File: src/rtl/mem_line_reader.sv
// rtl/mem_line_reader.sv - mem_intf_read client: splits a read command into bursts and streams lines out of a FIFO
// Optional protocol checker on the err output: define MEM_LINE_READER_CHK_EN.
module mem_line_reader #(
   parameter int DEPTH           = 8,
   parameter int MAX_BURST_LINES = 4,
   parameter int SIZE_WIDTH      = 16
) (
   input  logic                  clk,
   input  logic                  rst,
   input  logic                  cmd_valid,
   output logic                  cmd_ready,
   input  logic [18:0]           cmd_addr,
   input  logic [SIZE_WIDTH-1:0] cmd_bytes,
   output logic                  mem_req,
   output logic [18:0]           mem_start_addr,
   output logic [SIZE_WIDTH-1:0] mem_size_bytes,
   input  logic                  mem_valid,
   input  logic [255:0]          mem_data,
   output logic                  out_valid,
   input  logic                  out_ready,
   output logic [255:0]          out_data,
   output logic [5:0]            out_bytes,
   output logic                  out_last,
   output logic                  done,
   output logic                  err
);

   localparam int PTR_W       = $clog2(DEPTH);
   localparam int CNT_W       = PTR_W + 1;
   localparam int BEAT_W      = $clog2(MAX_BURST_LINES + 1);
   localparam int BURST_BYTES = MAX_BURST_LINES * 32;
   localparam int LINE_W      = SIZE_WIDTH - 4;

   typedef enum logic [1:0] {IDLE, REQ, GAP, DONE} state_t;

   state_t                state, state_nxt;
   logic [SIZE_WIDTH-1:0] rem;
   logic [18:0]           addr;
   logic [BEAT_W-1:0]     beat_cnt;

   logic [255:0]          fifo_data  [DEPTH];
   logic [5:0]            fifo_bytes [DEPTH];
   logic                  fifo_last  [DEPTH];
   logic [PTR_W-1:0]      wr_ptr, rd_ptr;
   logic [CNT_W-1:0]      count;

   logic [SIZE_WIDTH-1:0] burst_bytes;
   logic [SIZE_WIDTH:0]   lines_round;
   logic [LINE_W-1:0]     burst_lines;
   logic [CNT_W-1:0]      occ_after_pop;
   logic [CNT_W-1:0]      free;
   logic                  space_ok;
   logic                  beat_ok;
   logic                  push, pop;
   logic                  burst_end;
   logic                  cmd_final_line;
   logic [5:0]            push_bytes;
   logic [SIZE_WIDTH-1:0] rem_after;

   always_comb begin
      burst_bytes = (rem < SIZE_WIDTH'(BURST_BYTES)) ? rem : SIZE_WIDTH'(BURST_BYTES);
      lines_round = {1'b0, burst_bytes} + (SIZE_WIDTH+1)'(31);
      burst_lines = LINE_W'(lines_round >> 5);
   end

   // Free space is judged after this cycle's pop so a draining consumer is not penalised.
   assign pop           = out_ready && (count != '0);
   assign occ_after_pop = count - CNT_W'(pop);
   assign free          = CNT_W'(DEPTH) - occ_after_pop;
   assign space_ok      = (LINE_W'(free) >= burst_lines);

`ifdef MEM_LINE_READER_CHK_EN
   logic req_seen;
   logic err_q;

   // A beat in the first mem_req cycle answers a request the memory could not yet have seen.
   always_ff @(posedge clk) begin
      if (rst) begin
         req_seen <= 1'b0;
         err_q    <= 1'b0;
      end else begin
         req_seen <= (state == REQ);
         if (mem_valid && !((state == REQ) && req_seen))
            err_q <= 1'b1;
      end
   end

   assign beat_ok = mem_valid && (state == REQ) && req_seen;
   assign err     = err_q;
`else
   assign beat_ok = mem_valid && (state == REQ);
   assign err     = 1'b0;
`endif

   assign push           = beat_ok;
   assign burst_end      = push && (beat_cnt == BEAT_W'(1));
   assign cmd_final_line = burst_end && (rem == mem_size_bytes);
   assign rem_after      = rem - mem_size_bytes;

   always_comb begin
      push_bytes = 6'd32;
      if (cmd_final_line && (mem_size_bytes[4:0] != 5'd0))
         push_bytes = {1'b0, mem_size_bytes[4:0]};
   end

   always_comb begin
      state_nxt = state;
      done      = 1'b0;
      case (state)
         IDLE: begin
            if (cmd_valid)
               state_nxt = (cmd_bytes == '0) ? DONE : GAP;
         end
         GAP: begin
            if (space_ok)
               state_nxt = REQ;
         end
         REQ: begin
            if (burst_end)
               state_nxt = (rem_after != '0) ? GAP : DONE;
         end
         DONE: begin
            if (count == '0) begin
               done      = 1'b1;
               state_nxt = IDLE;
            end
         end
         default: state_nxt = IDLE;
      endcase
   end

   always_ff @(posedge clk) begin
      if (rst) begin
         state          <= IDLE;
         rem            <= '0;
         addr           <= '0;
         mem_start_addr <= '0;
         mem_size_bytes <= '0;
         beat_cnt       <= '0;
      end else begin
         state <= state_nxt;
         case (state)
            IDLE: begin
               if (cmd_valid) begin
                  rem  <= cmd_bytes;
                  addr <= cmd_addr;
               end
            end
            GAP: begin
               if (space_ok) begin
                  mem_start_addr <= addr;
                  mem_size_bytes <= burst_bytes;
                  beat_cnt       <= BEAT_W'(burst_lines);
               end
            end
            REQ: begin
               if (push)
                  beat_cnt <= beat_cnt - BEAT_W'(1);
               if (burst_end) begin
                  addr <= addr + 19'(mem_size_bytes);
                  rem  <= rem_after;
               end
            end
            default: ;
         endcase
      end
   end

   always_ff @(posedge clk) begin
      if (rst) begin
         wr_ptr <= '0;
         rd_ptr <= '0;
         count  <= '0;
      end else begin
         if (push)
            wr_ptr <= wr_ptr + PTR_W'(1);
         if (pop)
            rd_ptr <= rd_ptr + PTR_W'(1);
         count <= count + CNT_W'(push) - CNT_W'(pop);
      end
   end

   always_ff @(posedge clk) begin
      if (push) begin
         fifo_data[wr_ptr]  <= mem_data;
         fifo_bytes[wr_ptr] <= push_bytes;
         fifo_last[wr_ptr]  <= cmd_final_line;
      end
   end

   assign cmd_ready = (state == IDLE);
   assign mem_req   = (state == REQ);
   assign out_valid = (count != '0);
   assign out_data  = out_valid ? fifo_data[rd_ptr]  : '0;
   assign out_bytes = out_valid ? fifo_bytes[rd_ptr] : '0;
   assign out_last  = out_valid ? fifo_last[rd_ptr]  : 1'b0;

endmodule

File: config.mk
export PLATFORM = asap7
export DESIGN_NAME = mem_line_reader
export DESIGN_NICKNAME = d
export VERILOG_FILES = /design/src/rtl/mem_line_reader.sv
export SDC_FILE = /design/constraint.sdc
export NUM_CORES = 2
export LEC_CHECK = 0
export BUFFER_PORTS_ARGS = -buffer_cell BUFx4_ASAP7_75t_R
export CORE_ASPECT_RATIO = 1.5
export CORE_MARGIN = 1
export CORE_UTILIZATION = 55
export CORNER = TC
export CTS_CLUSTER_SIZE = 28
export DETAILED_ROUTE_END_ITERATION = 10
export PLACE_DENSITY = 0.76
export SLEW_MARGIN = 5
export SYNTH_ARGS = -nofsm -noshare
export SYNTH_HDL_FRONTEND = slang
export SYNTH_SLANG_ARGS = --single-unit
File: constraint.sdc
# times in ps, capacitances in fF
create_clock -name clk -period 440 [get_ports clk]
set_clock_uncertainty 5 [all_clocks]
set_input_delay 44 -clock clk [delete_from_list [all_inputs] [get_ports clk]]
set_output_delay 44 -clock clk [all_outputs]
set_load 1 [all_outputs]
File: asap7_excerpts/config.mk
# From asap7/config.mk (excerpt)
# The design's config.mk overrides what is set with ?=.
export DONT_USE_CELLS          = *x1p*_ASAP7* *xp*_ASAP7*
export DONT_USE_CELLS          += SDF* ICG*
export IO_PLACER_H             ?= M4
export IO_PLACER_V             ?= M5
export PLACE_DENSITY ?= 0.60
export MIN_ROUTING_LAYER       ?= M2
export MIN_CLK_ROUTING_LAYER   ?= M4
export MAX_ROUTING_LAYER       ?= M7
File: asap7_excerpts/tech.lef
# From asap7/lef/asap7_tech_1x_201209.lef (excerpt)
LAYER M2
  TYPE ROUTING ;
  DIRECTION HORIZONTAL ;
  WIDTH 0.018 ;
  PITCH 0.045 0.036 ;
END M2
LAYER M3
  TYPE ROUTING ;
  DIRECTION VERTICAL ;
  PITCH 0.036 ;
  WIDTH 0.018 ;
END M3
LAYER M4
  TYPE ROUTING ;
  DIRECTION HORIZONTAL ;
  PITCH 0.048 ;
  WIDTH 0.024 ;
END M4
LAYER M5
  TYPE ROUTING ;
  DIRECTION VERTICAL ;
  PITCH 0.048 ;
  WIDTH 0.024 ;
END M5
LAYER M6
  TYPE ROUTING ;
  DIRECTION HORIZONTAL ;
  PITCH 0.064 ;
  WIDTH 0.032 ;
END M6
LAYER M7
  TYPE ROUTING ;
  DIRECTION VERTICAL ;
  PITCH 0.064 ;
  WIDTH 0.032 ;
  TYPE ROUTING ;
  DIRECTION VERTICAL ;
END M7
# From asap7/lef/asap7sc7p5t_28_R_1x_220121a.lef (excerpt)
SITE asap7sc7p5t
  CLASS CORE ;
  SIZE 0.054 BY 0.270 ;
END asap7sc7p5t
File: asap7_excerpts/setRC.tcl
# From asap7/setRC.tcl (excerpt)
# Resistance in kohm and capacitance in fF, per um of wire. Final timing uses extracted values instead.
set_layer_rc -layer M2 -resistance 4.62311E-02 -capacitance 1.84542E-01
set_layer_rc -layer M3 -resistance 3.63251E-02 -capacitance 1.53955E-01
set_layer_rc -layer M4 -resistance 2.03083E-02 -capacitance 1.89434E-01
set_layer_rc -layer M5 -resistance 1.93005E-02 -capacitance 1.71593E-01
set_layer_rc -layer M6 -resistance 1.18619E-02 -capacitance 1.76146E-01
set_layer_rc -layer M7 -resistance 1.25311E-02 -capacitance 1.47030E-01
set_wire_rc -signal -resistance 3.23151E-02 -capacitance 1.73323E-01
set_wire_rc -clock -resistance 5.13971E-02 -capacitance 1.44549E-01
File: asap7_excerpts/cells.lib
/* Parts of the Liberty data used for synthesis and timing (excerpt, values as in the source). It
   holds, for a selection of cell families, the type with the most total area after synthesis. Some
   cells of the worst setup path after synthesis are included. Delay tables are given for some arcs
   of that path, cut to the rows and columns near its slews and loads. Where several tables fit an
   arc's edges, the slowest sets its delay; tables that set no delay on this path are left out. The
   other tables are samples, cut to their first index points. All files have the units and
   conditions of the first. Other cells, attributes and tables are omitted. */
/* asap7/lib/NLDM/asap7sc7p5t_AO_RVT_TT_nldm_211120.lib.gz */
library (asap7sc7p5t_AO_RVT_TT_nldm_211120) {
  delay_model : table_lookup;
  capacitive_load_unit (1,ff);
  leakage_power_unit : "1pW";
  time_unit : "1ps";
  voltage_unit : "1V";
  nom_temperature : 25;
  nom_voltage : 0.7;
  operating_conditions (PVT_0P7V_25C) {
    process : 1;
    temperature : 25;
    voltage : 0.7;
  }
  lu_table_template (delay_template_7x7_x1) {
    variable_1 : input_net_transition;
    variable_2 : total_output_net_capacitance;
  }
  power_lut_template (power_template_7x7_x1) {
    variable_1 : input_transition_time;
    variable_2 : total_output_net_capacitance;
  }
  cell (AO21x1_ASAP7_75t_R) {
    area : 0.08748;
    leakage_power () {
      value : 121.333;
    }
    pin (Y) {
      direction : output;
      function : "(A1 * A2) + (B)";
      timing () {
        related_pin : "A2";
        timing_sense : positive_unate;
        timing_type : combinational;
        cell_fall (delay_template_7x7_x1) {
          index_1 ("10, 20");
          index_2 ("0.72, 1.44");
          values ( \
            "20.3209, 23.341", \
            "23.3386, 26.3504" \
          );
        }
      }
      internal_power () {
        related_pin : "B";
        when : "(!A1 * !A2)";
        rise_power (power_template_7x7_x1) {
          index_1 ("5, 10");
          index_2 ("0.72, 1.44");
          values ( \
            "0.101072, 0.105126", \
            "0.096912, 0.100737" \
          );
        }
      }
    }
    pin (A1) {
      direction : input;
      capacitance : 0.556025;
      rise_capacitance : 0.556025;
      fall_capacitance : 0.547479;
    }
    pin (A2) {
      direction : input;
      capacitance : 0.57002;
      rise_capacitance : 0.57002;
      fall_capacitance : 0.56961;
    }
    pin (B) {
      direction : input;
      capacitance : 0.570737;
      rise_capacitance : 0.56451;
      fall_capacitance : 0.570737;
    }
  }
}
/* asap7/lib/NLDM/asap7sc7p5t_INVBUF_RVT_TT_nldm_220122.lib.gz */
library (asap7sc7p5t_INVBUF_RVT_TT_nldm_211120) {
  lu_table_template (delay_template_7x7_x1) {
    variable_1 : input_net_transition;
    variable_2 : total_output_net_capacitance;
  }
  cell (INVx1_ASAP7_75t_R) {
    area : 0.04374;
    pin (Y) {
      direction : output;
      function : "!A";
      timing () {
        related_pin : "A";
        timing_sense : negative_unate;
        timing_type : combinational;
        cell_rise (delay_template_7x7_x1) {
          index_1 ("10, 20, 40, 80");
          index_2 ("1.44, 2.88, 5.76, 11.52");
          values ( \
            "11.6159, 17.3129, 28.738, 51.4415", \
            "15.2686, 21.1646, 32.4575, 55.0418", \
            "20.6986, 28.2361, 39.9619, 62.513", \
            "28.1233, 38.7407, 54.3196, 77.9532" \
          );
        }
      }
    }
    pin (A) {
      direction : input;
      capacitance : 0.619928;
      rise_capacitance : 0.619928;
      fall_capacitance : 0.619647;
    }
  }
}
/* asap7/lib/NLDM/asap7sc7p5t_OA_RVT_TT_nldm_211120.lib.gz */
library (asap7sc7p5t_OA_RVT_TT_nldm_211120) {
  lu_table_template (delay_template_7x7_x1) {
    variable_1 : input_net_transition;
    variable_2 : total_output_net_capacitance;
  }
  cell (OA211x2_ASAP7_75t_R) {
    area : 0.11664;
    leakage_power () {
      value : 158.446;
    }
    pin (Y) {
      direction : output;
      function : "(A1 * B * C) + (A2 * B * C)";
    }
    pin (A1) {
      direction : input;
      capacitance : 0.488092;
      rise_capacitance : 0.483123;
      fall_capacitance : 0.488092;
    }
    pin (A2) {
      direction : input;
      capacitance : 0.516908;
      rise_capacitance : 0.516651;
      fall_capacitance : 0.516908;
    }
    pin (B) {
      direction : input;
      capacitance : 0.393812;
      rise_capacitance : 0.393812;
      fall_capacitance : 0.387549;
    }
    pin (C) {
      direction : input;
      capacitance : 0.404454;
      rise_capacitance : 0.404454;
      fall_capacitance : 0.395856;
    }
  }
  cell (OA221x2_ASAP7_75t_R) {
    area : 0.23328;
    pin (Y) {
      direction : output;
      function : "(A1 * B1 * C) + (A1 * B2 * C) + (A2 * B1 * C) + (A2 * B2 * C)";
      timing () {
        related_pin : "B2";
        timing_sense : positive_unate;
        timing_type : combinational;
        when : "(A1 * !A2 * !B1 * C)";
        cell_fall (delay_template_7x7_x1) {
          index_1 ("10, 20, 40");
          index_2 ("1.44, 2.88");
          values ( \
            "33.2844, 37.223", \
            "36.1546, 40.0827", \
            "42.814, 46.7238" \
          );
        }
      }
    }
    pin (A1) {
      direction : input;
      capacitance : 0.866054;
      rise_capacitance : 0.866054;
      fall_capacitance : 0.85751;
    }
    pin (A2) {
      direction : input;
      capacitance : 0.928107;
      rise_capacitance : 0.928107;
      fall_capacitance : 0.912086;
    }
    pin (B1) {
      direction : input;
      capacitance : 0.847594;
      rise_capacitance : 0.847594;
      fall_capacitance : 0.840203;
    }
    pin (B2) {
      direction : input;
      capacitance : 0.912555;
      rise_capacitance : 0.912555;
      fall_capacitance : 0.898038;
    }
    pin (C) {
      direction : input;
      capacitance : 0.898124;
      rise_capacitance : 0.897594;
      fall_capacitance : 0.898124;
    }
  }
}
/* asap7/lib/NLDM/asap7sc7p5t_SEQ_RVT_TT_nldm_220123.lib */
library (asap7sc7p5t_SEQ_RVT_TT_nldm_220123) {
  lu_table_template (delay_template_7x7) {
    variable_1 : input_net_transition;
    variable_2 : total_output_net_capacitance;
  }
  power_lut_template (passive_power_template_7x1) {
    variable_1 : input_transition_time;
  }
  cell (DFFHQNx1_ASAP7_75t_R) {
    area : 0.2916;
    leakage_power () {
      value : 229.737;
    }
    pin (QN) {
      direction : output;
      function : "IQN";
      timing () {
        related_pin : "CLK";
        timing_sense : non_unate;
        timing_type : rising_edge;
        cell_fall (delay_template_7x7) {
          index_1 ("5, 10");
          index_2 ("1.44, 2.88, 5.76");
          values ( \
            "50.6291, 58.9449, 71.3712", \
            "52.3665, 60.6831, 73.1098" \
          );
        }
      }
    }
    pin (CLK) {
      direction : input;
      capacitance : 0.474736;
      rise_capacitance : 0.474467;
      fall_capacitance : 0.474736;
      internal_power () {
        when : "(!D * !QN)";
        fall_power (passive_power_template_7x1) {
          index_1 ("5, 10, 20");
          values ( \
            "0.573837, 0.570405, 0.564506" \
          );
        }
      }
    }
    pin (D) {
      direction : input;
      capacitance : 0.558822;
      rise_capacitance : 0.558822;
      fall_capacitance : 0.555706;
    }
    ff (IQN,IQNN) {
      clocked_on : "CLK";
      next_state : "!D";
    }
  }
}
/* asap7/lib/NLDM/asap7sc7p5t_SIMPLE_RVT_TT_nldm_211120.lib.gz */
library (asap7sc7p5t_SIMPLE_RVT_TT_nldm_211120) {
  lu_table_template (delay_template_7x7_x1) {
    variable_1 : input_net_transition;
    variable_2 : total_output_net_capacitance;
  }
  cell (MAJx2_ASAP7_75t_R) {
    area : 0.13122;
    pin (Y) {
      direction : output;
      function : "(A * B) + (A * C) + (B * C)";
      timing () {
        related_pin : "C";
        timing_sense : positive_unate;
        timing_type : combinational;
        when : "(!A * B)";
        cell_fall (delay_template_7x7_x1) {
          index_1 ("5, 10, 20, 40");
          index_2 ("1.44, 2.88, 5.76");
          values ( \
            "27.1026, 30.654, 36.5086", \
            "28.7274, 32.2831, 38.1369", \
            "31.6061, 35.1627, 41.0159", \
            "36.8218, 40.3671, 46.2383" \
          );
        }
      }
    }
    pin (A) {
      direction : input;
      capacitance : 0.597618;
      rise_capacitance : 0.597254;
      fall_capacitance : 0.597618;
    }
    pin (B) {
      direction : input;
      capacitance : 1.12771;
      rise_capacitance : 1.11877;
      fall_capacitance : 1.12771;
    }
    pin (C) {
      direction : input;
      capacitance : 0.95901;
      rise_capacitance : 0.95901;
      fall_capacitance : 0.958178;
    }
  }
  cell (NAND2x1_ASAP7_75t_R) {
    area : 0.08748;
    leakage_power () {
      value : 91.2355;
    }
    pin (Y) {
      direction : output;
      function : "(!A) + (!B)";
    }
    pin (A) {
      direction : input;
      capacitance : 0.990183;
      rise_capacitance : 0.990183;
      fall_capacitance : 0.953971;
    }
    pin (B) {
      direction : input;
      capacitance : 0.990331;
      rise_capacitance : 0.988843;
      fall_capacitance : 0.990331;
    }
  }
  cell (OR4x1_ASAP7_75t_R) {
    area : 0.10206;
    pin (Y) {
      direction : output;
      function : "(A) + (B) + (C) + (D)";
      timing () {
        related_pin : "D";
        timing_sense : positive_unate;
        timing_type : combinational;
        cell_fall (delay_template_7x7_x1) {
          index_1 ("20, 40, 80");
          index_2 ("0.72, 1.44");
          values ( \
            "39.549, 43.6281", \
            "42.9612, 47.0284", \
            "47.8582, 52.0525" \
          );
        }
      }
    }
    pin (A) {
      direction : input;
      capacitance : 0.596175;
      rise_capacitance : 0.596175;
      fall_capacitance : 0.592498;
    }
    pin (B) {
      direction : input;
      capacitance : 0.551855;
      rise_capacitance : 0.541074;
      fall_capacitance : 0.551855;
    }
    pin (C) {
      direction : input;
      capacitance : 0.547777;
      rise_capacitance : 0.537029;
      fall_capacitance : 0.547777;
    }
    pin (D) {
      direction : input;
      capacitance : 0.567232;
      rise_capacitance : 0.554792;
      fall_capacitance : 0.567232;
    }
  }
}
* Use of the excerpt's cells after synthesis
** Cells by type
- DFFHQNx1 :: number 2184, area 636.854 um2
- AO21x1 :: number 2126, area 185.982 um2
- OA211x2 :: number 1091, area 127.254 um2
- NAND2x1 :: number 1105, area 96.665 um2
- INVx1 :: number 1122, area 49.076 um2
- OR4x1 :: number 29, area 2.960 um2
- MAJx2 :: number 10, area 1.312 um2
- OA221x2 :: number 3, area 0.700 um2
- other types (37) :: number 4159, area 359.280 um2
- total :: number 11829, area 1460.085 um2

* Worst setup path after synthesis, arc by arc
Ideal clock, no wire load.
** Start of the path
- Path kind :: reg2reg
- Launch clock arrival :: 0.0 ps
** Arc by arc
- DFFHQNx1 :: pins CLK->QN, transitions rise->fall, input slew 0.0 ps, fanout 3, output load 2.04 fF, cell delay 52.4 ps, output arrival 52.4 ps
- INVx1 :: pins A->Y, transitions fall->rise, input slew 29.2 ps, fanout 7, output load 7.77 fF, cell delay 43.8 ps, output arrival 96.2 ps
- FAx1 :: pins A->CON, transitions rise->fall, input slew 71.4 ps, fanout 2, output load 1.58 fF, cell delay 33.9 ps, output arrival 130.1 ps
- INVx1 :: pins A->Y, transitions fall->rise, input slew 41.6 ps, fanout 1, output load 1.49 fF, cell delay 21.3 ps, output arrival 151.3 ps
- FAx1 :: pins CI->CON, transitions rise->fall, input slew 24.2 ps, fanout 2, output load 1.79 fF, cell delay 26.7 ps, output arrival 178.0 ps
- MAJx2 :: pins C->Y, transitions fall->fall, input slew 37.4 ps, fanout 2, output load 1.86 fF, cell delay 37.2 ps, output arrival 215.2 ps
- OA221x2 :: pins B2->Y, transitions fall->fall, input slew 13.7 ps, fanout 1, output load 0.55 fF, cell delay 31.9 ps, output arrival 247.1 ps
- OR3x1 :: pins B->Y, transitions fall->fall, input slew 10.7 ps, fanout 2, output load 1.93 fF, cell delay 34.4 ps, output arrival 281.4 ps
- MAJx2 :: pins C->Y, transitions fall->fall, input slew 20.0 ps, fanout 8, output load 4.41 fF, cell delay 38.3 ps, output arrival 319.7 ps
- OR4x1 :: pins D->Y, transitions fall->fall, input slew 22.8 ps, fanout 1, output load 0.57 fF, cell delay 39.2 ps, output arrival 358.9 ps
- AO21x1 :: pins A2->Y, transitions fall->fall, input slew 13.4 ps, fanout 1, output load 0.84 fF, cell delay 21.8 ps, output arrival 380.7 ps
- AOI221x1 :: pins A2->Y, transitions fall->rise, input slew 11.3 ps, fanout 1, output load 0.56 fF, cell delay 15.2 ps, output arrival 395.9 ps
** At the end point
- Data arrival time :: 395.9 ps
- Required time :: 414.1 ps
- Path slack :: 18.2 ps

==> results.json <==
{
  "setup_viol_count_final": 314,
  "synth_cells": 11800,
  "gp_congestion": 0.572,
  "drt_iter0_markers": 2382,
  "p_leak_nw": 1830,
  "reg2reg_from": "state[1]$_SDFFE_PP0P_",
  "routed_wl_um": 38500,
  "routedWlPerCell_um": 2.74,
  "tritoncts": "built",
  "critPathBufInv": 3,
  "htreeDepth": 3,
  "diodes": 0,
  "synthToLayoutAreaGrowth_pct": 17.7,
  "drive_gt1_frac": 0.368,
  "ys_seq_area_frac": 0.436,
  "cts.sinks": 2184,
  "final_hold_viol_count": 0,
  "path_clk_slew_ps": 17,
  "first_global_vias": 103000,
  "clk_latency_ps": 117,
  "drtPass1Iterations": 6,
  "ff2ff_path_depth": 6,
  "crit_fanout": 127,
  "dp_hpwl_um": 21900,
  "max_freq_ghz": 1.85,
  "synth_seq_cells": 2184,
  "cp.required_ps": 391,
  "fin_util": 0.650,
  "crit_path_end": "out_data[88]",
  "dieHeight_um": 65.1,
  "detail-route-antenna-nets": 0,
  "cp-end-kind": "output port",
  "vias": 113000,
  "fin_hold_ws_ps": 17.3,
  "setup_ws_ps": -99.2,
  "fin_crit_ps": 539,
  "synth_area_um2": 1460,
  "crit_chain": "BUFx12f > BUFx24 > OA211x2 > OR3x1 > AND3x1 > BUFx4",
  "violations": "slew limit, setup timing",
  "path_class": "register to output port",
  "crit_slowest_cell": "DFFHQNx3",
  "slew_viol_final": 42,
  "route.detailed.drc": 0,
  "ios": 599,
  "design.core.area_um2": 2640,
  "worst_pin_slew_ps": 389,
  "synthTopCellsByArea": "DFFHQNx1 (44%), AO21x1 (13%), OA211x2 (8.7%)",
  "track_usage": 0.152,
  "port_buffers": 589,
  "grt_overflow": 0,
  "initial_core_util": 0.552,
  "cts_buffers": 107,
  "vdd_ir_drop_max_uv": 5190,
  "vias_per_cell": 8.03,
  "layout_commonest_cell": "DFFHQNx1",
  "fin_total_pwr_mw": 20.5,
  "cpPeakStageDelay_ps": 80,
  "status": "complete, but fails checks",
  "most-common-layout-cells": "DFFHQNx1 (2,181), AO21x1 (2,126), BUFx2 (1,329), INVx1 (1,119), OA211x2 (1,091)",
  "finalSetupTns_ps": -12978,
  "grt_max_degree": 128,
  "cts.path.max_buffers": 3,
  "synth_area_per_cell_um2": 0.123,
  "post-place-ws_ps": 23.4,
  "p_per_area_nw_per_um2": 11900,
  "yosys.area.top_type_share": 0.436,
  "die_area_um2": 2870,
  "ys.flop_type": "DFFHQNx1",
  "async_flop_share": 0,
  "synth.distinct_cells": 45,
  "yosys_warnings": 1,
  "r2r_setup_slack_ps": -46,
  "synth.largest_area_cell": "DFFHQNx1",
  "placementRows": 233,
  "fin_nets": 13700,
  "dieWidth_um": 44.1,
  "arrival_ps": 490,
  "clock-root-buffer": "BUFx16f",
  "max-cap-violations": 0,
  "cp-start-kind": "register",
  "fin_crit_sh": 1.23,
  "grt_pass1_wl_um": 56700,
  "rsz0062_at_grt": "yes",
  "reg2reg_to": "fifo_data[3][201]$_DFFE_PP_",
  "cp_num_cells": 6,
  "crit_family": "buffers and inverters",
  "hold_class": "input pin to register",
  "relSlewSlack": -0.216
}
-- metal layers --
metal / global-route usage / wire length [um] / vias up
M7: 0 / 0 / -
M6: 0 / 22 / 0
M5: 0.0222 / 804 / 16
M4: 0.0271 / 4950 / 705
M3: 0.339 / 20100 / 8355
M2: 0.346 / 12700 / 62000
M1: - / - / 42100
-- kinds of logic (layout without fill, tap and decap cells) --
group	after synthesis	count (layout)	share of synthesized area
simple gates	4184	4184	0.252
compound gates	3321	3321	0.224
fa+ha+maj	14	14	0.00146
other cells	1	9	0.0000300
flops	2184	2184	0.436
xor+xnor	35	35	0.00384
buf+inv	2090	3754	0.0825
-- flip-flops by register name, indices dropped and copies added (netlist names), named ones only --
name / flops
state: 2
rem: 16
count: 4
mem_start_addr: 19
fifo_bytes: 48
wr_ptr: 3
rd_ptr: 3
addr: 19
mem_size_bytes: 8
beat_cnt: 3
fifo_data: 2048
fifo_last: 8
-- worst register-to-register path: cells and delay by family (launching register included) --
kind                   cells  stage delay, ps
AOI/OAI and AO/OA          1             184
and+or+nand+nor            3             145
buffers and inverters      2              74
DFF                        1              60
-- final cells by class --
class	instances	area, um^2
Inverter	1126	49.5
Clock inverter	25	2.42
Tap cell	583	17.0
Clock buffer	172	59.8
Tie cell	9	0.394
Timing Repair Buffer	2430	248
Multi-Input combinational cell	7554	705
Sequential cell	2184	637
Timing Repair inverter	1	0.0875
Fill cell	12600	924
-- metrics by stage --
stage,std cells,cell area [um^2]
floorplan,11800,1460
global placement,12400,1510
CTS,14000,1700
finish,14100,1720
global route,14100,1720
detailed placement,12400,1510
-- where the power goes --
group / total (mW) / leakage, nW / switching [mW] / internal [mW]
registers: 7.44 / 479 / 0.457 / 6.98
logic: 7.94 / 1260 / 3.34 / 4.60
clock network: 5.13 / 98.4 / 2.08 / 3.05
total: 20.5 / 1830 / 5.88 / 14.6
-- worst min-delay path by stage --
stage                              start                          end  slack, ps  depth (start not counted)
global route               mem_data[245]  fifo_data[2][245]$_DFFE_PP_          9                          5
CTS                        mem_data[181]  fifo_data[4][181]$_DFFE_PP_       0.07                          5
floorplan                    mem_data[0]    fifo_data[5][0]$_DFFE_PP_         47                          1
global placement    addr[2]$_SDFFE_PP0P_         addr[2]$_SDFFE_PP0P_         58                          1
finish                       mem_data[5]    fifo_data[5][5]$_DFFE_PP_         17                          5
detailed placement  addr[2]$_SDFFE_PP0P_         addr[2]$_SDFFE_PP0P_         58                          1
-- what timing repair did --
action | CTS | global route
endpoints found under the setup margin | 264 | 266
gates resized for setup | 399 | 199
setup buffers | 39 | 25
hold buffers | 1315 | 0
hold endpoints to repair | 2102 | 0
pin swaps | 164 | 127
gates cloned | 93 | 44
-- synth_stat cells, types with 12 or more instances --
master	n
XNOR2x2	31
NOR2x1	1081
AO21x1	2126
OAI21x1	16
OR4x1	29
OA211x2	1091
OR3x1	557
INVx1	1122
NAND2x1	1105
OA21x2	36
AND3x1	292
AND2x2	1072
BUFx2	949
OR2x2	12
DFFHQNx1	2184
Power figures use the tool's default switching activity.
